[config.mk]
export PLATFORM = asap7
export DESIGN_NAME = noc_out_port_arbiter
export DESIGN_NICKNAME = d
export VERILOG_FILES = /design/src/rtl/ravenoc_pkg.sv /design/src/rtl/rr_prio_picker.sv /design/src/rtl/noc_out_port_arbiter.sv
export SDC_FILE = /design/constraint.sdc
export NUM_CORES = 1
export LEC_CHECK = 0
export ABC_AREA = 1
export BUFFER_PORTS_ARGS = -buffer_cell BUFx4_ASAP7_75t_R
export CAP_MARGIN = 5
export CORE_MARGIN = 1.5
export CORE_UTILIZATION = 47
export CORNER = WC
export CTS_CLUSTER_SIZE = 40
export DETAILED_ROUTE_END_ITERATION = 8
export HOLD_SLACK_MARGIN = 3.0
export PLACE_DENSITY = 0.85
export SYNTH_ARGS = -nofsm -noshare
export SYNTH_HDL_FRONTEND = slang
export SYNTH_SLANG_ARGS = --single-unit
[constraint.sdc]
# times in ps, capacitances in fF
create_clock -name clk -period 985 [get_ports clk]
set_input_delay 147.75 -clock clk [delete_from_list [all_inputs] [get_ports clk]]
set_output_delay 147.75 -clock clk [all_outputs]
set_load 1 [all_outputs]
[src/rtl/ravenoc_pkg.sv]
// Shared RaveNoC types: flit type encoding carried in the top bits of every flit,
// and the output-port arbiter state.
package ravenoc_pkg;

  localparam int FLIT_TYPE_W = 2;

  typedef enum logic [FLIT_TYPE_W-1:0] {
    HEAD      = 2'b00,
    BODY      = 2'b01,
    TAIL      = 2'b10,
    HEAD_TAIL = 2'b11
  } flit_type_t;

  typedef enum logic {
    IDLE   = 1'b0,
    LOCKED = 1'b1
  } arb_state_t;

  function automatic logic is_head(input flit_type_t t);
    return (t == HEAD) || (t == HEAD_TAIL);
  endfunction

endpackage

[src/rtl/rr_prio_picker.sv]
// Combinational round-robin picker: first requester at or above ptr, wrapping.
// The request vector is doubled so the wrap-around becomes a plain priority scan.
module rr_prio_picker #(
  parameter int N     = 5,
  parameter int IDX_W = 3
) (
  input  logic [N-1:0]     req,
  input  logic [IDX_W-1:0] ptr,
  output logic [N-1:0]     grant,
  output logic [IDX_W-1:0] idx,
  output logic             any_grant
);

  always_comb begin
    logic [2*N-1:0] masked;
    masked    = {req, req};
    grant     = '0;
    idx       = '0;
    any_grant = 1'b0;
    // lower copy only keeps positions at or above ptr; the upper copy covers the wrap
    for (int j = 0; j < N; j++) begin
      if (j < int'(ptr)) masked[j] = 1'b0;
    end
    for (int j = 0; j < 2 * N; j++) begin
      if (masked[j] && !any_grant) begin
        any_grant    = 1'b1;
        idx          = IDX_W'(j % N);
        grant[j % N] = 1'b1;
      end
    end
  end

endmodule

[src/rtl/noc_out_port_arbiter.sv]
// Wormhole output-port arbiter and flit mux: round-robin on head flits, grant held
// until the tail is accepted, plus a stall watchdog and a sticky protocol-error flag.
module noc_out_port_arbiter
  import ravenoc_pkg::*;
#(
  parameter int N_INPUTS       = 5,
  parameter int FLIT_WIDTH     = 34,
  parameter int TIMEOUT_CYCLES = 256,
  localparam int IDX_W = (N_INPUTS > 1) ? $clog2(N_INPUTS) : 1
) (
  input  logic                           clk,
  input  logic                           rst,
  input  logic [N_INPUTS-1:0]            in_valid,
  input  logic [N_INPUTS*FLIT_WIDTH-1:0] in_data,
  output logic [N_INPUTS-1:0]            in_ready,
  output logic                           out_valid,
  output logic [FLIT_WIDTH-1:0]          out_data,
  input  logic                           out_ready,
  output logic                           lock_o,
  output logic [IDX_W-1:0]               owner_o,
  output logic                           err_proto_o,
  output logic                           timeout_o
);

  localparam int CNT_W = (TIMEOUT_CYCLES > 0) ? $clog2(TIMEOUT_CYCLES + 1) : 1;
  localparam logic [CNT_W-1:0] CNT_LAST = (TIMEOUT_CYCLES > 0) ? CNT_W'(TIMEOUT_CYCLES - 1) : '0;

  arb_state_t          state, state_next;
  logic [IDX_W-1:0]    ptr, ptr_next;
  logic [IDX_W-1:0]    owner, owner_next;
  logic [CNT_W-1:0]    wd_cnt, wd_cnt_next;
  logic                err_proto, err_next;
  logic                timeout, timeout_next;

  flit_type_t          in_type [N_INPUTS];
  logic [N_INPUTS-1:0] head_req, bad_idle, pick_onehot;
  logic [IDX_W-1:0]    pick_idx, grant_idx;
  logic                pick_any, transfer;
  flit_type_t          grant_type;

  function automatic logic [IDX_W-1:0] wrap_inc(input logic [IDX_W-1:0] i);
    return (int'(i) == N_INPUTS - 1) ? '0 : i + 1'b1;
  endfunction

  always_comb begin
    for (int i = 0; i < N_INPUTS; i++) begin
      in_type[i]  = flit_type_t'(in_data[i*FLIT_WIDTH + FLIT_WIDTH - 1 -: FLIT_TYPE_W]);
      head_req[i] = in_valid[i] && is_head(in_type[i]);
      bad_idle[i] = in_valid[i] && !is_head(in_type[i]);
    end
  end

  rr_prio_picker #(
    .N     (N_INPUTS),
    .IDX_W (IDX_W)
  ) u_picker (
    .req       (head_req),
    .ptr       (ptr),
    .grant     (pick_onehot),
    .idx       (pick_idx),
    .any_grant (pick_any)
  );

  // The mux path is purely combinational so a flit can leave in the cycle it arrives.
  always_comb begin
    grant_idx  = (state == LOCKED) ? owner : pick_idx;
    out_valid  = !rst && ((state == LOCKED) ? in_valid[owner] : pick_any);
    out_data   = in_data[int'(grant_idx)*FLIT_WIDTH +: FLIT_WIDTH];
    grant_type = in_type[grant_idx];
    transfer   = out_valid && out_ready;
    in_ready   = '0;
    if (transfer) begin
      in_ready = (state == LOCKED) ? (N_INPUTS'(1) << owner) : pick_onehot;
    end
  end

  always_comb begin
    state_next   = state;
    ptr_next     = ptr;
    owner_next   = owner;
    wd_cnt_next  = wd_cnt;
    err_next     = err_proto;
    timeout_next = 1'b0;
    case (state)
      IDLE: begin
        if (|bad_idle) err_next = 1'b1;
        if (transfer) begin
          owner_next = grant_idx;
          if (grant_type == HEAD) begin
            state_next  = LOCKED;
            wd_cnt_next = '0;
          end else begin
            ptr_next = wrap_inc(grant_idx);
          end
        end
      end
      LOCKED: begin
        if (out_valid && is_head(grant_type)) err_next = 1'b1;
        if (transfer) begin
          wd_cnt_next = '0;
          if (grant_type == TAIL) begin
            state_next = IDLE;
            ptr_next   = wrap_inc(owner);
          end
        end else if (TIMEOUT_CYCLES > 0) begin
          // a stalled packet is abandoned, not repaired; upstream owns the cleanup
          if (wd_cnt == CNT_LAST) begin
            state_next   = IDLE;
            ptr_next     = wrap_inc(owner);
            wd_cnt_next  = '0;
            timeout_next = 1'b1;
          end else begin
            wd_cnt_next = wd_cnt + 1'b1;
          end
        end
      end
      default: state_next = IDLE;
    endcase
  end

  always_ff @(posedge clk) begin
    if (rst) begin
      state     <= IDLE;
      ptr       <= '0;
      owner     <= '0;
      wd_cnt    <= '0;
      err_proto <= 1'b0;
      timeout   <= 1'b0;
    end else begin
      state     <= state_next;
      ptr       <= ptr_next;
      owner     <= owner_next;
      wd_cnt    <= wd_cnt_next;
      err_proto <= err_next;
      timeout   <= timeout_next;
    end
  end

  assign lock_o      = (state == LOCKED);
  assign owner_o     = owner;
  assign err_proto_o = err_proto;
  assign timeout_o   = timeout;

endmodule
[asap7_excerpts/config.mk]
# From asap7/config.mk (excerpt)
# The design's config.mk overrides what is set with ?=.
export DONT_USE_CELLS          = *x1p*_ASAP7* *xp*_ASAP7*
export DONT_USE_CELLS          += SDF* ICG*
export PLACE_DENSITY ?= 0.60
export MIN_ROUTING_LAYER       ?= M2
export MIN_CLK_ROUTING_LAYER   ?= M4
export MAX_ROUTING_LAYER       ?= M7
[asap7_excerpts/tech.lef]
# From asap7/lef/asap7_tech_1x_201209.lef (excerpt)
LAYER M1
  TYPE ROUTING ;
  DIRECTION VERTICAL ;
  PITCH 0.036 ;
  WIDTH 0.018 ;
END M1
LAYER M2
  TYPE ROUTING ;
  DIRECTION HORIZONTAL ;
  WIDTH 0.018 ;
  PITCH 0.045 0.036 ;
END M2
LAYER M3
  TYPE ROUTING ;
  DIRECTION VERTICAL ;
  PITCH 0.036 ;
  WIDTH 0.018 ;
END M3
LAYER M4
  TYPE ROUTING ;
  DIRECTION HORIZONTAL ;
  PITCH 0.048 ;
  WIDTH 0.024 ;
END M4
LAYER M5
  TYPE ROUTING ;
  DIRECTION VERTICAL ;
  PITCH 0.048 ;
  WIDTH 0.024 ;
END M5
LAYER M6
  TYPE ROUTING ;
  DIRECTION HORIZONTAL ;
  PITCH 0.064 ;
  WIDTH 0.032 ;
END M6
LAYER M7
  TYPE ROUTING ;
  DIRECTION VERTICAL ;
  PITCH 0.064 ;
  WIDTH 0.032 ;
  TYPE ROUTING ;
  DIRECTION VERTICAL ;
END M7
# From asap7/lef/asap7sc7p5t_28_R_1x_220121a.lef (excerpt)
SITE asap7sc7p5t
  CLASS CORE ;
  SIZE 0.054 BY 0.270 ;
END asap7sc7p5t
[asap7_excerpts/setRC.tcl]
# From asap7/setRC.tcl (excerpt)
# Resistance in kohm and capacitance in fF, per um of wire. Final timing uses extracted values instead.
set_layer_rc -layer M2 -resistance 4.62311E-02 -capacitance 1.84542E-01
set_layer_rc -layer M3 -resistance 3.63251E-02 -capacitance 1.53955E-01
set_layer_rc -layer M4 -resistance 2.03083E-02 -capacitance 1.89434E-01
set_layer_rc -layer M5 -resistance 1.93005E-02 -capacitance 1.71593E-01
set_layer_rc -layer M6 -resistance 1.18619E-02 -capacitance 1.76146E-01
set_layer_rc -layer M7 -resistance 1.25311E-02 -capacitance 1.47030E-01
set_wire_rc -signal -resistance 3.23151E-02 -capacitance 1.73323E-01
set_wire_rc -clock -resistance 5.13971E-02 -capacitance 1.44549E-01
[asap7_excerpts/cells.lib]
/* An excerpt, not the whole library; the values are those that the flow read. Cells: for some kinds
   of gate, the type with the most instances after synthesis (run 1). Some cells of the worst setup
   path after layout (run 1) are included. Delay tables are given for some arcs of that path, cut to
   the rows and columns near its slews and loads. Further tables are examples, with their first few
   index points only. All files have the units and conditions of the first. Everything else is left
   out. */
/* asap7/lib/NLDM/asap7sc7p5t_AO_RVT_SS_nldm_211120.lib.gz */
library (asap7sc7p5t_AO_RVT_SS_nldm_211120) {
  delay_model : table_lookup;
  capacitive_load_unit (1,ff);
  leakage_power_unit : "1pW";
  time_unit : "1ps";
  voltage_unit : "1V";
  input_threshold_pct_fall : 50;
  input_threshold_pct_rise : 50;
  nom_temperature : 100;
  nom_voltage : 0.63;
  output_threshold_pct_fall : 50;
  output_threshold_pct_rise : 50;
  slew_lower_threshold_pct_fall : 10;
  slew_lower_threshold_pct_rise : 10;
  slew_upper_threshold_pct_fall : 90;
  slew_upper_threshold_pct_rise : 90;
  operating_conditions (PVT_0P63V_100C) {
    process : 1;
    temperature : 100;
    voltage : 0.63;
  }
  lu_table_template (delay_template_7x7_x1) {
    variable_1 : input_net_transition;
    variable_2 : total_output_net_capacitance;
  }
  power_lut_template (power_template_7x7_x1) {
    variable_1 : input_transition_time;
    variable_2 : total_output_net_capacitance;
  }
  cell (AO21x1_ASAP7_75t_R) {
    area : 0.08748;
    leakage_power () {
      value : 1595.57;
    }
    pin (Y) {
      direction : output;
      function : "(A1 * A2) + (B)";
      internal_power () {
        related_pin : "B";
        when : "(!A1 * !A2)";
        rise_power (power_template_7x7_x1) {
          index_1 ("5, 10, 20");
          index_2 ("0.72, 1.44");
          values ( \
            "0.0825674, 0.085276", \
            "0.0801757, 0.0829891", \
            "0.0757783, 0.0782676" \
          );
        }
      }
    }
    pin (A1) {
      direction : input;
      capacitance : 0.514506;
    }
    pin (A2) {
      direction : input;
      capacitance : 0.528252;
    }
    pin (B) {
      direction : input;
      capacitance : 0.529141;
    }
  }
  cell (AOI21x1_ASAP7_75t_R) {
    area : 0.11664;
    pin (Y) {
      direction : output;
      function : "(!A1 * !B) + (!A2 * !B)";
      timing () {
        related_pin : "A2";
        timing_sense : negative_unate;
        timing_type : combinational;
        cell_fall (delay_template_7x7_x1) {
          index_1 ("20, 40, 80, 160");
          index_2 ("2.88, 5.76");
          values ( \
            "24.4116, 37.0325", \
            "29.6529, 42.3561", \
            "37.9724, 52.5828", \
            "50.2978, 68.5591" \
          );
        }
      }
    }
    pin (A1) {
      direction : input;
      capacitance : 1.02945;
    }
    pin (A2) {
      direction : input;
      capacitance : 0.885352;
    }
    pin (B) {
      direction : input;
      capacitance : 1.06635;
    }
  }
}
/* asap7/lib/NLDM/asap7sc7p5t_INVBUF_RVT_SS_nldm_220122.lib.gz */
library (asap7sc7p5t_INVBUF_RVT_SS_nldm_211120) {
  lu_table_template (delay_template_7x7_x1) {
    variable_1 : input_net_transition;
    variable_2 : total_output_net_capacitance;
  }
  power_lut_template (power_template_7x7_x1) {
    variable_1 : input_transition_time;
    variable_2 : total_output_net_capacitance;
  }
  cell (BUFx2_ASAP7_75t_R) {
    area : 0.0729;
    leakage_power () {
      value : 1885.9;
    }
    pin (Y) {
      direction : output;
      function : "A";
      internal_power () {
        related_pin : "A";
        rise_power (power_template_7x7_x1) {
          index_1 ("5, 10, 20");
          index_2 ("1.44, 2.88, 5.76");
          values ( \
            "0.136934, 0.143171, 0.148052", \
            "0.135041, 0.141069, 0.146002", \
            "0.130876, 0.135984, 0.141192" \
          );
        }
      }
    }
    pin (A) {
      direction : input;
      capacitance : 0.5065;
    }
  }
  cell (BUFx4_ASAP7_75t_R) {
    area : 0.10206;
    pin (Y) {
      direction : output;
      function : "A";
      timing () {
        related_pin : "A";
        timing_sense : positive_unate;
        timing_type : combinational;
        cell_fall (delay_template_7x7_x1) {
          index_1 ("20, 40");
          index_2 ("2.88, 5.76");
          values ( \
            "44.8485, 50.4083", \
            "52.3152, 57.8161" \
          );
        }
      }
    }
    pin (A) {
      direction : input;
      capacitance : 0.511385;
    }
  }
  cell (INVx1_ASAP7_75t_R) {
    area : 0.04374;
    leakage_power () {
      value : 707.158;
    }
    pin (Y) {
      direction : output;
      function : "!A";
    }
    pin (A) {
      direction : input;
      capacitance : 0.578766;
    }
  }
  cell (INVx2_ASAP7_75t_R) {
    area : 0.05832;
    pin (Y) {
      direction : output;
      function : "!A";
      timing () {
        related_pin : "A";
        timing_sense : negative_unate;
        timing_type : combinational;
        cell_fall (delay_template_7x7_x1) {
          index_1 ("20, 40, 80, 160");
          index_2 ("1.44, 2.88");
          values ( \
            "12.669, 16.7959", \
            "17.0873, 22.8326", \
            "23.0666, 31.2309", \
            "31.041, 42.288" \
          );
        }
      }
    }
    pin (A) {
      direction : input;
      capacitance : 1.10936;
    }
  }
}
/* asap7/lib/NLDM/asap7sc7p5t_SEQ_RVT_SS_nldm_220123.lib */
library (asap7sc7p5t_SEQ_RVT_SS_nldm_220123) {
  lu_table_template (delay_template_7x7) {
    variable_1 : input_net_transition;
    variable_2 : total_output_net_capacitance;
  }
  cell (DFFHQNx1_ASAP7_75t_R) {
    area : 0.2916;
    pin (QN) {
      direction : output;
      function : "IQN";
      timing () {
        related_pin : "CLK";
        timing_sense : non_unate;
        timing_type : rising_edge;
        cell_fall (delay_template_7x7) {
          index_1 ("20, 40, 80, 160");
          index_2 ("5.76, 11.52");
          values ( \
            "114.813, 145.952", \
            "121.647, 152.842", \
            "132.27, 163.476", \
            "147.19, 178.431" \
          );
        }
      }
    }
    pin (CLK) {
      direction : input;
      capacitance : 0.446638;
    }
    pin (D) {
      direction : input;
      capacitance : 0.524726;
    }
    ff (IQN,IQNN) {
      clocked_on : "CLK";
      next_state : "!D";
    }
  }
}
/* asap7/lib/NLDM/asap7sc7p5t_SIMPLE_RVT_SS_nldm_211120.lib.gz */
library (asap7sc7p5t_SIMPLE_RVT_SS_nldm_211120) {
  lu_table_template (delay_template_7x7_x1) {
    variable_1 : input_net_transition;
    variable_2 : total_output_net_capacitance;
  }
  cell (NAND2x1_ASAP7_75t_R) {
    area : 0.08748;
    pin (Y) {
      direction : output;
      function : "(!A) + (!B)";
      timing () {
        related_pin : "B";
        timing_sense : negative_unate;
        timing_type : combinational;
        cell_fall (delay_template_7x7_x1) {
          index_1 ("10, 20, 40, 80");
          index_2 ("0.72, 1.44, 2.88");
          values ( \
            "10.6959, 13.9157, 20.2713", \
            "13.6523, 17.3212, 23.6727", \
            "17.6222, 22.6604, 30.5918", \
            "22.5577, 29.4689, 40.4363" \
          );
        }
      }
    }
    pin (A) {
      direction : input;
      capacitance : 0.924899;
    }
    pin (B) {
      direction : input;
      capacitance : 0.924444;
    }
  }
  cell (NOR2x1_ASAP7_75t_R) {
    area : 0.08748;
    leakage_power () {
      value : 1352.53;
    }
    pin (Y) {
      direction : output;
      function : "(!A * !B)";
    }
    pin (A) {
      direction : input;
      capacitance : 0.940205;
    }
    pin (B) {
      direction : input;
      capacitance : 0.955654;
    }
  }
  cell (NOR3x2_ASAP7_75t_R) {
    area : 0.2916;
    pin (Y) {
      direction : output;
      function : "(!A * !B * !C)";
      timing () {
        related_pin : "A";
        timing_sense : negative_unate;
        timing_type : combinational;
        cell_rise (delay_template_7x7_x1) {
          index_1 ("20, 40, 80");
          index_2 ("2.88, 5.76, 11.52");
          values ( \
            "22.7247, 32.2686, 50.9925", \
            "27.7049, 37.7358, 56.3825", \
            "33.745, 47.0571, 68.0636" \
          );
        }
      }
    }
    pin (A) {
      direction : input;
      capacitance : 2.50344;
    }
    pin (B) {
      direction : input;
      capacitance : 2.43679;
    }
    pin (C) {
      direction : input;
      capacitance : 2.24021;
    }
  }
}
Word-level counts from Yosys, hierarchy flattened:

Index checks and enable logic that the tools add are counted.

* output and inout port bits: 46
* logic and storage cells: 158
* bits of input ports: 178
* flip-flop bits (word level): 18

* bitwise gates (word level): 2
* order comparisons: 7
* add/subtract/negate cells: 3
* muxes and demuxes: 65
* eq/ne operators: 17
* multipliers: 1
* shifts and indexed selects: 2
* reduce and logical (&&, ||, !) cells: 55

Operator list (count)
* variable part select 170 x 10 -> 34 bit: 1
* 2-to-1 mux 3 bit: 14
* 2-to-1 mux 9 bit: 4
* 2-to-1 mux 1 bit: 35
* logical AND 1 bit: 22
* case mux 9 bit (2 select lines): 1
* zero test 1 bit: 15
* equality test 2 bit (second input constant): 7
* zero test 2 bit: 6
* 2-to-1 mux 5 bit: 2
* adder 9 x 1 -> 9 bit (second input constant): 1
* equality test 9 x 8 -> 1 bit (second input constant): 1
* multiplier 3 x 5 -> 8 bit (second input constant): 1
* 2-to-1 mux 2 bit: 4
* != test 2 bit (second input constant): 4
* adder 3 x 1 -> 3 bit (second input constant): 2
* binary-select mux 2 bit (select 3 bit): 1
* equality test 3 bit (second input constant): 2
* logical OR 1 bit: 6
* < comparator 1 x 3 -> 1 bit (first input constant): 2
* < comparator 2 x 3 -> 1 bit (first input constant): 2
* case mux 3 bit (2 select lines): 1
* AND reduction 2 bit: 3
* OR reduction 5 bit: 1
* other kinds (13): 14

Logic depth before layout (Yosys ltp):

Gate-level depths: netlist (run 1).

* depth in word-level cells: 42
* gate-level depth with buffers: 19
* gate-level depth less buffers: 18

Cells and area by module:

From an unflattened synthesis (run 1), not the netlist that was laid out.

* cell total of the unflattened synthesis: 469
* area, all modules: 47.181 µm²

By module, submodules not included
* noc_out_port_arbiter: instances 1, area each 42.967 µm², seq. area each 5.249 µm², cells an instance 427
* rr_prio_picker: instances 1, area each 4.214 µm², seq. area each 0.000 µm², cells an instance 42

Least setup slack after synthesis (run 1):

OpenSTA, ideal clock, no wires.

* path kind: input to output
* start: input port in_data[168]
* end: output port out_data[23]
* path buffers: 3
* data required time: 837.2 ps
* arrival time: 678.0 ps
* slack: 159.2 ps
* cell stages on the path: 15
* cells stage by stage: XOR2x2 > NOR2x1 > OA21x2 > INVx1 > NAND3x2 > NOR2x1 > NAND3x1 > OAI21x1 > AOI21x1 > INVx2 > BUFx2 > BUFx2 > AO21x1 > AO32x1 > BUFx2

* word-level cells in the longest chain between the ends: 24
* elaborated cells on any way between the ends: 30
* those cells by class: mul (1); eq/ne (1); shift (1); mux (13); reduce/logical (14)

Ends and longest elaborated chain
* start, declared: RTL line noc_out_port_arbiter.sv:14 `input logic [N_INPUTS*FLIT_WIDTH-1:0] in_data,`
* equality test 2 bit / zero test 2 bit (equally long branches): RTL line ravenoc_pkg.sv:20 `return (t == HEAD) || (t == HEAD_TAIL);`
* logical OR 1 bit (*): RTL line ravenoc_pkg.sv:20
* logical AND 1 bit (*): RTL line noc_out_port_arbiter.sv:48 `head_req[i] = in_valid[i] && is_head(in_type[i]);`
* 2-to-1 mux 1 bit: RTL line rr_prio_picker.sv:22 `if (j < int'(ptr)) masked[j] = 1'b0;`
* logical AND 1 bit: RTL line rr_prio_picker.sv:25 `if (masked[j] && !any_grant) begin`
* 2-to-1 mux 1 bit: RTL line rr_prio_picker.sv:25
* zero test 1 bit: RTL line rr_prio_picker.sv:25
* logical AND 1 bit: RTL line rr_prio_picker.sv:25
* [... 8 more ...]
* logical AND 1 bit: RTL line rr_prio_picker.sv:25
* 2-to-1 mux 1 bit: RTL line rr_prio_picker.sv:25
* zero test 1 bit: RTL line rr_prio_picker.sv:25
* logical AND 1 bit: RTL line rr_prio_picker.sv:25
* 2-to-1 mux 3 bit (*): RTL line rr_prio_picker.sv:25
* 2-to-1 mux 3 bit (*): RTL line noc_out_port_arbiter.sv:66 `grant_idx = (state == LOCKED) ? owner : pick_idx;`
* multiplier 3 x 5 -> 8 bit (*): RTL line noc_out_port_arbiter.sv:68 `out_data = in_data[int'(grant_idx)*FLIT_WIDTH +: FLIT_WIDTH];`
* variable part select 170 x 10 -> 34 bit (*): RTL line noc_out_port_arbiter.sv:68
* end, declared: RTL line noc_out_port_arbiter.sv:17 `output logic [FLIT_WIDTH-1:0] out_data,`

Mark *: on every way between the ends. The rest lies on a longest branch, timed or not.

Worst setup path in the final report (run 1):

* start: register ptr[2]
* end: output port out_data[17]

* word-level cells in the longest chain between the ends: 33
* elaborated cells on any way between the ends: 49
* those cells by class: mul (1); order compare (5); shift (1); mux (24); reduce/logical (18)

Ends and longest elaborated chain
* start, declared: RTL line noc_out_port_arbiter.sv:29 `logic [IDX_W-1:0] ptr, ptr_next;`
* start signal, assigned: RTL line noc_out_port_arbiter.sv:131 `ptr <= ptr_next;`
* < comparator 1 x 3 -> 1 bit: RTL line rr_prio_picker.sv:22
* 2-to-1 mux 1 bit: RTL line rr_prio_picker.sv:22
* 2-to-1 mux 1 bit: RTL line rr_prio_picker.sv:25
* zero test 1 bit: RTL line rr_prio_picker.sv:25
* logical AND 1 bit: RTL line rr_prio_picker.sv:25
* 2-to-1 mux 1 bit: RTL line rr_prio_picker.sv:25
* zero test 1 bit: RTL line rr_prio_picker.sv:25
* logical AND 1 bit: RTL line rr_prio_picker.sv:25
* [... 17 more ...]
* logical AND 1 bit: RTL line rr_prio_picker.sv:25
* 2-to-1 mux 1 bit: RTL line rr_prio_picker.sv:25
* zero test 1 bit: RTL line rr_prio_picker.sv:25
* logical AND 1 bit: RTL line rr_prio_picker.sv:25
* 2-to-1 mux 3 bit (*): RTL line rr_prio_picker.sv:25
* 2-to-1 mux 3 bit (*): RTL line noc_out_port_arbiter.sv:66
* multiplier 3 x 5 -> 8 bit (*): RTL line noc_out_port_arbiter.sv:68
* variable part select 170 x 10 -> 34 bit (*): RTL line noc_out_port_arbiter.sv:68

Marked as above.

Cells and area after synthesis (run 1), for the excerpt's cell types:

Instances and area
* AO21x1: count 141, total area 12.335 µm²
* BUFx2: count 66, total area 4.811 µm²
* INVx1: count 46, total area 2.012 µm²
* AOI21x1: count 24, total area 2.799 µm²
* NOR2x1: count 22, total area 1.925 µm²
* DFFHQNx1: count 18, total area 5.249 µm²
* NAND2x1: count 13, total area 1.137 µm²
* INVx2: count 6, total area 0.350 µm²
* NOR3x2: count 2, total area 0.583 µm²
* types not in the excerpt (24): count 149, total area 18.502 µm²
* all cells: count 487, total area 49.703 µm²

Worst setup path after layout (run 1), arc by arc:

Extracted parasitics: loads include the wires, and delays are computed at the effective capacitance, not at the whole load.

* path kind: register to output
* launch clock arrival: 67.6 ps

Arcs
* DFFHQNx1: timing arc CLK to QN, edge in and out rise to fall, wire delay to the input 0.0 ps, input slew 50.6 ps, fanout 6, load 7.92 fF, arc delay 135.7 ps
* NAND2x2: timing arc A to Y, edge in and out fall to rise, wire delay to the input 1.0 ps, input slew 106.2 ps, fanout 3, load 3.55 fF, arc delay 52.1 ps
* NOR2x1: timing arc B to Y, edge in and out rise to fall, wire delay to the input 0.1 ps, input slew 57.7 ps, fanout 1, load 1.24 fF, arc delay 28.2 ps
* NAND3x1: timing arc A to Y, edge in and out fall to rise, wire delay to the input 0.1 ps, input slew 33.3 ps, fanout 1, load 2.48 fF, arc delay 36.0 ps
* NAND3x2: timing arc A to Y, edge in and out rise to fall, wire delay to the input 0.1 ps, input slew 54.4 ps, fanout 2, load 3.68 fF, arc delay 27.5 ps
* NOR3x2: timing arc A to Y, edge in and out fall to rise, wire delay to the input 0.3 ps, input slew 34.0 ps, fanout 3, load 3.05 fF, arc delay 26.8 ps
* NAND2x1: timing arc B to Y, edge in and out rise to fall, wire delay to the input 0.2 ps, input slew 37.4 ps, fanout 1, load 1.04 fF, arc delay 19.2 ps
* OAI21x1: timing arc A2 to Y, edge in and out fall to rise, wire delay to the input 0.1 ps, input slew 20.8 ps, fanout 3, load 3.60 fF, arc delay 37.4 ps
* INVx2: timing arc A to Y, edge in and out rise to fall, wire delay to the input 0.3 ps, input slew 69.3 ps, fanout 2, load 2.42 fF, arc delay 26.5 ps
* OAI21x1: timing arc B to Y, edge in and out fall to rise, wire delay to the input 0.1 ps, input slew 28.7 ps, fanout 2, load 2.22 fF, arc delay 21.3 ps
* AOI21x1: timing arc A2 to Y, edge in and out rise to fall, wire delay to the input 0.4 ps, input slew 46.9 ps, fanout 4, load 4.93 fF, arc delay 40.0 ps
* NAND2x2: timing arc A to Y, edge in and out fall to rise, wire delay to the input 0.8 ps, input slew 88.0 ps, fanout 2, load 3.10 fF, arc delay 46.3 ps
* NOR2x2: timing arc A to Y, edge in and out rise to fall, wire delay to the input 0.2 ps, input slew 50.4 ps, fanout 25, load 15.91 fF, arc delay 63.0 ps
* BUFx2: timing arc A to Y, edge in and out fall to fall, wire delay to the input 2.5 ps, input slew 105.7 ps, fanout 10, load 5.97 fF, arc delay 69.1 ps
* AO32x1: timing arc B2 to Y, edge in and out fall to fall, wire delay to the input 1.0 ps, input slew 41.1 ps, fanout 1, load 0.82 fF, arc delay 54.6 ps
* BUFx4: timing arc A to Y, edge in and out fall to fall, wire delay to the input 0.1 ps, input slew 20.6 ps, fanout 1, load 1.32 fF, arc delay 42.1 ps

* arrival time: 800.8 ps
* data required time: 837.2 ps
* slack: 36.5 ps

==> impl_metrics.ini, run 1 <==
[run_status]
status = completed

[sta]
hold_violations = 0
setup_viol = 0
fmax_mhz = 1054
period_share_pct = 96.30
min_period_ps = 948.5
tns_ps = 0
tightest_slew_ps = 158.2
rsz0062_at_grt = false
finalMaxSlewViolations = 0
worst_slew_margin_rel_pct = 50.55
skew_ps = 6.556
setup_ws_ps = 36.47

[cts]
clk_latency_ps = 68
cts.path.max_buffers = 2
cts_max_level = 1
clock_sinks = 18
post-cts-setup-buffers = 0
cts_tree = done
clk_pin_slew_ps = 51
clock-root-buffer = BUFx2
cts_made_buffers = 3
cts-hold-fix-buffers = 0

[yosys]
synth_flop_cell = DFFHQNx1
ys_warn_count = 1
syn-num-nets = 665
ys_seq_elements = 18
syn_inst = 487
async_flop_share_pct = 0
syn_area_um2 = 49.70
avgSynthCellArea_um2 = 0.1021
yosysSeqAreaShare_pct = 10.56
synth_cell_type_count = 33

[pwr]
seqPwrFrac_pct = 9.2
combPwrFrac_pct = 87.2
clockPowerShare_pct = 3.6
p_sw_share_pct = 43.10
leakage_nw = 899.0
p_per_area_mw_per_mm2 = 3612
intPower_uw = 145.0
max-vdd-ir-drop_mv = 1.582
power_switching_uw = 110.5

[final_layout]
finalNetCount = 836
syn2layout_area_growth_pct = 42.86
instances_no_fill = 731
multi_input_area_um2 = 36.99
layout_common_cells = 223 x BUFx4, 140 x AO21x1, 46 x INVx1, 36 x AO32x1, 24 x AOI21x1
fillers = 617
regArea_um2 = 5.249
final_common_cell = BUFx4
n_antenna_cell = 0
drive_gt1_share_pct = 45.05

[global_route]
grt.total_usage_pct = 11.34
grt_pass1_vias = 5077
grt_max_degree = 39
grt_pass1_wl_mm = 2.623
grt.overflow.total = 0

[critical_path]
crit_path_end_kind = output port
crit_end = out_data[17]
crit_start = ptr[2]$_SDFFE_PP0P_
reg2reg_slack_ps = 116
crit_arrival_ps = 801
cp_max_fo = 25
critPathLaunchType = flip-flop
crit_type = reg2out
r2r_end = lock_o$_SDFF_PP0_
ff2ff_path_depth = 20
required_ps = 837
r2r-start = ptr[2]$_SDFFE_PP0P_

[detailed_routing]
ant_nets = 0
vias_per_cell = 7.295
drt-pass1-iter-count = 4
drc = 0
wirelength_mm = 1.758
wire_per_inst_um = 2.405
vias = 5333
first_iter_violations = 97

[die]
core.rowCount = 37
die-area_um2 = 176.4
die_y_um = 13.28
num_io_pins = 224
die_w_um = 13.28
start_util_pct = 48.49
coreArea_um2 = 102.5

[place]
gp_congestion = 0.5751
hpwl_mm = 1.486
io_buffer_count = 223
pre_cts_ws_ps = 53.71
dp.cells = 727

[min_path]
hold_path.class = reg2reg

[run]
maxCapViolations = 0
registers in the layout (all words and copies together), names as in the netlist:
| signal | count |
|---|---|
| lock_o | 1 |
| owner_o | 3 |
| ptr | 3 |
| timeout_o | 1 |
| err_proto_o | 1 |
| wd_cnt | 9 |
through the flow:
stage / util, % / cell area [um2] / power [mW] / hold WS (ps)
2_1_floorplan: - / 49.70 / 0.1972 / 88.45
3_5_place_dp: 68.92 / 70.64 / 0.2476 / 95.63
6_report: 69.27 / 71.00 / 0.2565 / 97.00
4_1_cts: 69.25 / 70.98 / 0.2568 / 96.38
3_3_place_gp: 68.92 / 70.64 / 0.2459 / 93.45
5_1_grt: 69.27 / 71.00 / 0.2669 / 100.1
power groups by stage:
stage	sequential (mW)	combinational, mW	clock (mW)
5_1_grt	0.0238	0.233	0.00990
6_report	0.0237	0.224	0.00926
2_1_floorplan	0.0225	0.175	0
3_5_place_dp	0.0244	0.223	0
3_3_place_gp	0.0243	0.222	0
4_1_cts	0.0236	0.224	0.00945
worst max-delay path, cell delays in order (launching register included):
cell	delay [ps]
DFFHQNx1	136
NAND2x2	52
NOR2x1	28
NAND3x1	36
NAND3x2	28
NOR3x2	27
NAND2x1	19
OAI21x1	37
INVx2	27
OAI21x1	21
AOI21x1	40
NAND2x2	46
NOR2x2	63
BUFx2	69
AO32x1	55
BUFx4	42
layout make-up:
cell class	instances	share of cell area, %
inverters	53	3.450
well taps	74	3.039
repair buffers	234	33.55
multi-input cells	348	52.09
flip-flops and latches	18	7.392
clock buffers	4	0.4723
synth_stat cells, types with 7 or more instances:
cell type	number	area, um2
OAI21x1	20	2.333
OA21x2	11	1.123
AO21x1	141	12.33
NOR2x1	22	1.925
AO32x1	36	4.199
BUFx2	66	4.811
NAND3x1	12	1.925
AND2x2	12	1.050
INVx1	46	2.012
OR3x1	7	0.6124
NAND2x1	13	1.137
DFFHQNx1	18	5.249
AND3x1	12	1.050
AOI21x1	24	2.799
per-layer routing:
layer	vias up	routed length (um)	track usage (%)
M7	-	0	0
M2	2648	541	22.07
M1	2033	-	-
M3	500	743	21.08
M6	0	0	0
M5	0	182	5.743
M4	152	290	7.098
worst min-delay path by stage:
stage	start	endpoint	slack (ps)	cells past startpoint
2_1_floorplan	owner_o[2]$_SDFFE_PP0P_	owner_o[2]$_SDFFE_PP0P_	88	1
3_3_place_gp	owner_o[2]$_SDFFE_PP0P_	owner_o[2]$_SDFFE_PP0P_	93	1
3_5_place_dp	owner_o[2]$_SDFFE_PP0P_	owner_o[2]$_SDFFE_PP0P_	96	1
4_1_cts	owner_o[2]$_SDFFE_PP0P_	owner_o[2]$_SDFFE_PP0P_	96	1
5_1_grt	owner_o[2]$_SDFFE_PP0P_	owner_o[2]$_SDFFE_PP0P_	100	1
6_report	owner_o[2]$_SDFFE_PP0P_	owner_o[2]$_SDFFE_PP0P_	97	1
repair_timing:
item / CTS / global route
hold endpoints to repair: 0 / 0
setup endpoints to repair: 0 / 7
gates resized for setup: 0 / 2
cell families after synthesis:
kind of cell	Yosys count	synth area share, %
xor gates and xnor gates	10	3.227
and+or+nand+nor	103	24.41
buffers and inverters	121	15.05
AOI/OAI and AO/OA	235	46.76
DFF	18	10.56
(Power assumes the default switching activity.)
==> inputs of run 2 (changes only) <==
CELL_PAD_IN_SITES_DETAIL_PLACEMENT = 1   (was default)
CELL_PAD_IN_SITES_GLOBAL_PLACEMENT = 2   (was default)
CORE_UTILIZATION = 25   (was 47)
PLACE_DENSITY = 0.84   (was 0.85)
==> run 2 against run 1 <==
Effect of this change: fmax decreased by 0.43%; sequential share of layout area decreased by 0.071 points; non-clock buffer count unchanged; flip-flop and latch count unchanged; register-to-register slack improved by 64 ps; utilization decreased by 32 points; via count decreased by 0.32%; power increased by 0.93%; critical path type unchanged; largest cell class unchanged.
==> impl_metrics.ini, run 2 (synthesized netlist as in run 1, its figures left out) <==
[run_status]
status = completed

[final_layout]
drive_gt1_share_pct = 45.12
finalNetCount = 836
n_antenna_cell = 0
largest_reg_flops = 9
layout_common_cells = 226 x BUFx4, 140 x AO21x1, 46 x INVx1, 36 x AO32x1, 24 x AOI21x1
syn2layout_area_growth_pct = 44.65
final_common_cell = BUFx4
top_register = wd_cnt
design_area_um2 = 71.89

[min_path]
hold_path.class = reg2reg

[pwr]
p_per_area_mw_per_mm2 = 3601
p_sw_share_pct = 43.37
combPwrFrac_pct = 87.0
seqPwrFrac_pct = 9.3
clockPowerShare_pct = 3.7
leakage_nw = 902.6
intPower_uw = 145.7
power_switching_uw = 112.3
max-vdd-ir-drop_mv = 0.7674
finalPower_uw = 258.9

[global_route]
grt_pass1_wl_mm = 3.070
grt_pass1_vias = 5280
grt.total_usage_pct = 8.147
grt.overflow.total = 0
grt_max_degree = 57

[sta]
skew_ps = 3.033
min_period_ps = 952.6
tns_ps = 0
fmax_mhz = 1050
worst_slew_margin_rel_pct = 25.96
tightest_slew_ps = 236.9
setup_ws_ps = 32.39
hold_violations = 0
period_share_pct = 96.71
rsz0062_at_grt = false
finalMaxSlewViolations = 0
setup_viol = 0

[die]
num_io_pins = 224
die_w_um = 17.10
die-area_um2 = 292.4
die_y_um = 17.10
core.rowCount = 51
start_util_pct = 25.71
coreArea_um2 = 193.3

[cts]
cts.path.max_buffers = 2
post-cts-setup-buffers = 0
clock_sinks = 18
cts_resized = 0
cts_made_buffers = 3
cts_tree = done
cts_max_level = 1
cts-hold-fix-buffers = 0
clk_latency_ps = 73
clk_pin_slew_ps = 31
clock-root-buffer = BUFx4

[critical_path]
crit_path_end_kind = output port
required_ps = 837
crit_arrival_ps = 805
crit_type = reg2out
cp_max_fo = 39
critPathLaunchType = flip-flop

[place]
placed_area_um2 = 71.53
io_buffer_count = 223
pre_cts_ws_ps = 50.60
hpwl_mm = 1.753
gp_congestion = 0.5723

[run]
maxCapViolations = 0

[detailed_routing]
drc = 0
vias = 5316
ant_nets = 0
first_iter_violations = 94
wirelength_mm = 2.046
wire_per_inst_um = 2.699
vias_per_cell = 7.013
drt-pass1-iter-count = 3
-- run 2: cell count changes in the layout (fill, tap and decap cells not counted), sizes merged --
cell / change
BUF: -1
-- run 2: worst paths after layout --
kind | slack [ps] | to | startpoint | cells past startpoint
worst max-delay path | 32 | out_data[12] | ptr[2]$_SDFFE_PP0P_ | 14
worst min-delay path | 94 | owner_o[2]$_SDFFE_PP0P_ | owner_o[2]$_SDFFE_PP0P_ | 1
worst max register to register | 180 | lock_o$_SDFF_PP0_ | ptr[2]$_SDFFE_PP0P_ | 17
worst min register to register | 94 | owner_o[2]$_SDFFE_PP0P_ | owner_o[2]$_SDFFE_PP0P_ | 1
-- run 2: routing by layer --
layer  up-vias  global-route usage, %  wire length, um
M7           -                      0                0
M1        2032                      -                -
M2        2755                  16.09              723
M5           0                  4.761              213
M6           0                      0                0
M4         179                  3.175              182
M3         350                  15.87              927
-- run 2: worst max-delay path, cell delays in order, from the launching register on --
cell and delay (ps):
DFFHQNx2 128, NAND3x1 51, NOR3x2 43, NOR3x1 44, NAND3x2 26, NOR3x1 31
NAND3x1 27, NAND2x1 31, AOI21x1 28, BUFx6f 66, NAND2x2 39, NOR2x2 28
BUFx3 60, AO32x1 67, BUFx4 42
-- run 2: area by class of cell --
| type | instances | area, um2 |
|---|---|---|
| clock buffers | 3 | 0.3062 |
| fillers | 1264 | 121.4 |
| inverters | 53 | 2.464 |
| multi-input cells | 348 | 36.99 |
| flip-flops and latches | 18 | 5.263 |
| well taps | 102 | 2.974 |
| repair buffers | 234 | 23.90 |
-- run 2: per-stage QoR --
step                hold slack (ps)  std cells  utilization [%]
CTS                           94.64        758            37.16
finish                        93.56        758            37.19
global route                  99.16        758            37.19
global placement              93.19        755            37.00
detailed placement            92.90        755            37.00
floorplan                     88.45        487                -
-- run 2: power groups by stage --
stage	sequential (mW)	combinational, mW	clock, mW
2_1_floorplan	0.0225	0.175	0
3_3_place_gp	0.0247	0.224	0
3_5_place_dp	0.0248	0.227	0
4_1_cts	0.0241	0.227	0.00973
5_1_grt	0.0244	0.236	0.0102
6_report	0.0242	0.225	0.00950
==> inputs of run 3 (changes only) <==
clock period = 1054 ps   (was 985 ps; I/O delays follow)
==> run 3 against run 2 <==
Effect of this change: power shrank 6.6%; via count is 0.40% lower; count of clock-buffer cells in the layout up 1; combinational power down 7%; critical path type unchanged; highest routed layer unchanged.
==> impl_metrics.ini, run 3 (synthesized netlist as in run 1, its figures left out) <==
[detailed_routing]
ant_nets = 0
wire_per_inst_um = 2.696
drc = 0
first_iter_violations = 86
drt-pass1-iter-count = 3
vias = 5295
vias_per_cell = 7.004
wirelength_mm = 2.038

[pwr]
max-vdd-ir-drop_mv = 0.7135
p_per_area_mw_per_mm2 = 3379
leakage_nw = 893.1
p_sw_share_pct = 43.23
clockPowerShare_pct = 4.3
combPwrFrac_pct = 86.4
intPower_uw = 136.4
seqPwrFrac_pct = 9.4
power_switching_uw = 104.5

[final_layout]
layout_common_cells = 227 x BUFx4, 140 x AO21x1, 46 x INVx1, 36 x AO32x1, 24 x AOI21x1
multi_input_area_um2 = 36.99
syn2layout_area_growth_pct = 43.97
largest_reg_flops = 9
final_common_cell = BUFx4
regArea_um2 = 5.249
top_register = wd_cnt
fillers = 1258
n_antenna_cell = 0
drive_gt1_share_pct = 44.80
finalNetCount = 833

[place]
io_buffer_count = 223
gp_congestion = 0.5779
hpwl_mm = 1.705

[cts]
clk_latency_ps = 73
post-cts-setup-buffers = 0
cts-hold-fix-buffers = 0
cts_made_buffers = 3
clk_pin_slew_ps = 31
clock_sinks = 18
clock-root-buffer = BUFx4
cts.path.max_buffers = 2
cts_tree = done
cts_max_level = 1

[sta]
hold_violations = 0
skew_ps = 3.480
fmax_mhz = 995.3
setup_viol = 0
min_period_ps = 1005
whs_ps = 93.80
tightest_slew_ps = 251.6
finalMaxSlewViolations = 0
worst_slew_margin_rel_pct = 21.38
tns_ps = 0
period_share_pct = 95.33
rsz0062_at_grt = false

[die]
num_io_pins = 224
start_util_pct = 25.71
core.rowCount = 51
die_y_um = 17.10
coreArea_um2 = 193.3
die_w_um = 17.10
die-area_um2 = 292.4

[critical_path]
crit_arrival_ps = 847
crit_type = reg2out
r2r-start = ptr[0]$_SDFFE_PP0P_
cp_max_fo = 56
reg2reg_slack_ps = 198
required_ps = 896
ff2ff_path_depth = 19
crit_path_end_kind = output port
critPathLaunchType = flip-flop
r2r_end = ptr[2]$_SDFFE_PP0P_

[min_path]
whs_path_depth = 1
hold_end = owner_o[2]$_SDFFE_PP0P_
hold_path.class = reg2reg
worstHoldStart = owner_o[2]$_SDFFE_PP0P_

[global_route]
grt_pass1_vias = 5342
grt_max_degree = 65
grt.total_usage_pct = 8.178
grt_pass1_wl_mm = 3.062
grt.overflow.total = 0

[run_status]
status = completed

[run]
maxCapViolations = 0
-- run 3: through the flow --
stage	setup slack (ps)	instance area, um2	total power, mW	cells	utilization (%)
after global routing	7.142	71.56	0.2533	756	37.01
after floorplan	207.5	49.70	0.1843	487	-
after detailed placement	81.53	71.12	0.2337	752	36.79
final	49.25	71.56	0.2418	756	37.01
after CTS	53.27	71.54	0.2443	756	37.01
after global placement	87.61	71.12	0.2318	752	36.79
-- run 3: worst max-delay path by stage --
stage,from,end,slack [ps],cells past startpoint
finish,ptr[2]$_SDFFE_PP0P_,out_data[32],49,16
global route,ptr[2]$_SDFFE_PP0P_,out_data[32],7,16
CTS,ptr[2]$_SDFFE_PP0P_,out_data[32],53,16
floorplan,in_data[168],out_data[23],208,15
global placement,in_data[169],out_data[32],88,16
detailed placement,in_data[169],out_data[32],82,16
-- run 3: power groups by stage --
stage          logic (mW)  registers, mW  clock network, mW
2_1_floorplan       0.163         0.0210                  0
3_3_place_gp        0.209         0.0232                  0
3_5_place_dp        0.210         0.0233                  0
4_1_cts             0.211         0.0226             0.0106
5_1_grt             0.219         0.0229             0.0111
6_report            0.209         0.0226             0.0103
-- run 3: timing repair --
action	4_1_cts	5_1_grt
endpoints found under the setup margin	0	1
endpoints found under the hold margin	0	0
resized for setup	0	1
-- run 3: per-layer routing --
layer	global-route usage [%]	routed length, um	vias to the layer above
M4	3.425	191	186
M2	15.81	708	2726
M7	0	0	-
M3	15.73	911	356
M6	0	0	0
M1	-	-	2027
M5	5.194	226	0
-- run 3: worst max-delay path, cell delays in order, from the launching register on --
cell	delay [ps]
DFFHQNx1	132
INVx2	34
AOI21x1	36
NAND3x1	35
NAND3x2	38
NOR3x2	29
NAND2x1	24
OAI21x1	30
INVx2	25
OAI21x1	25
AOI21x1	48
BUFx4	114
NAND2x1	33
AOI21x1	25
NOR2x1	29
OAI21x1	30
BUFx4	49
-- run 3: final cells by class --
class                   count  share of cell area (%)
repair buffers            231                   32.80
multi-input cells         348                   51.69
flip-flops and latches     18                   7.335
well taps                 102                   4.156
inverters                  53                   3.423
clock buffers               4                  0.5909
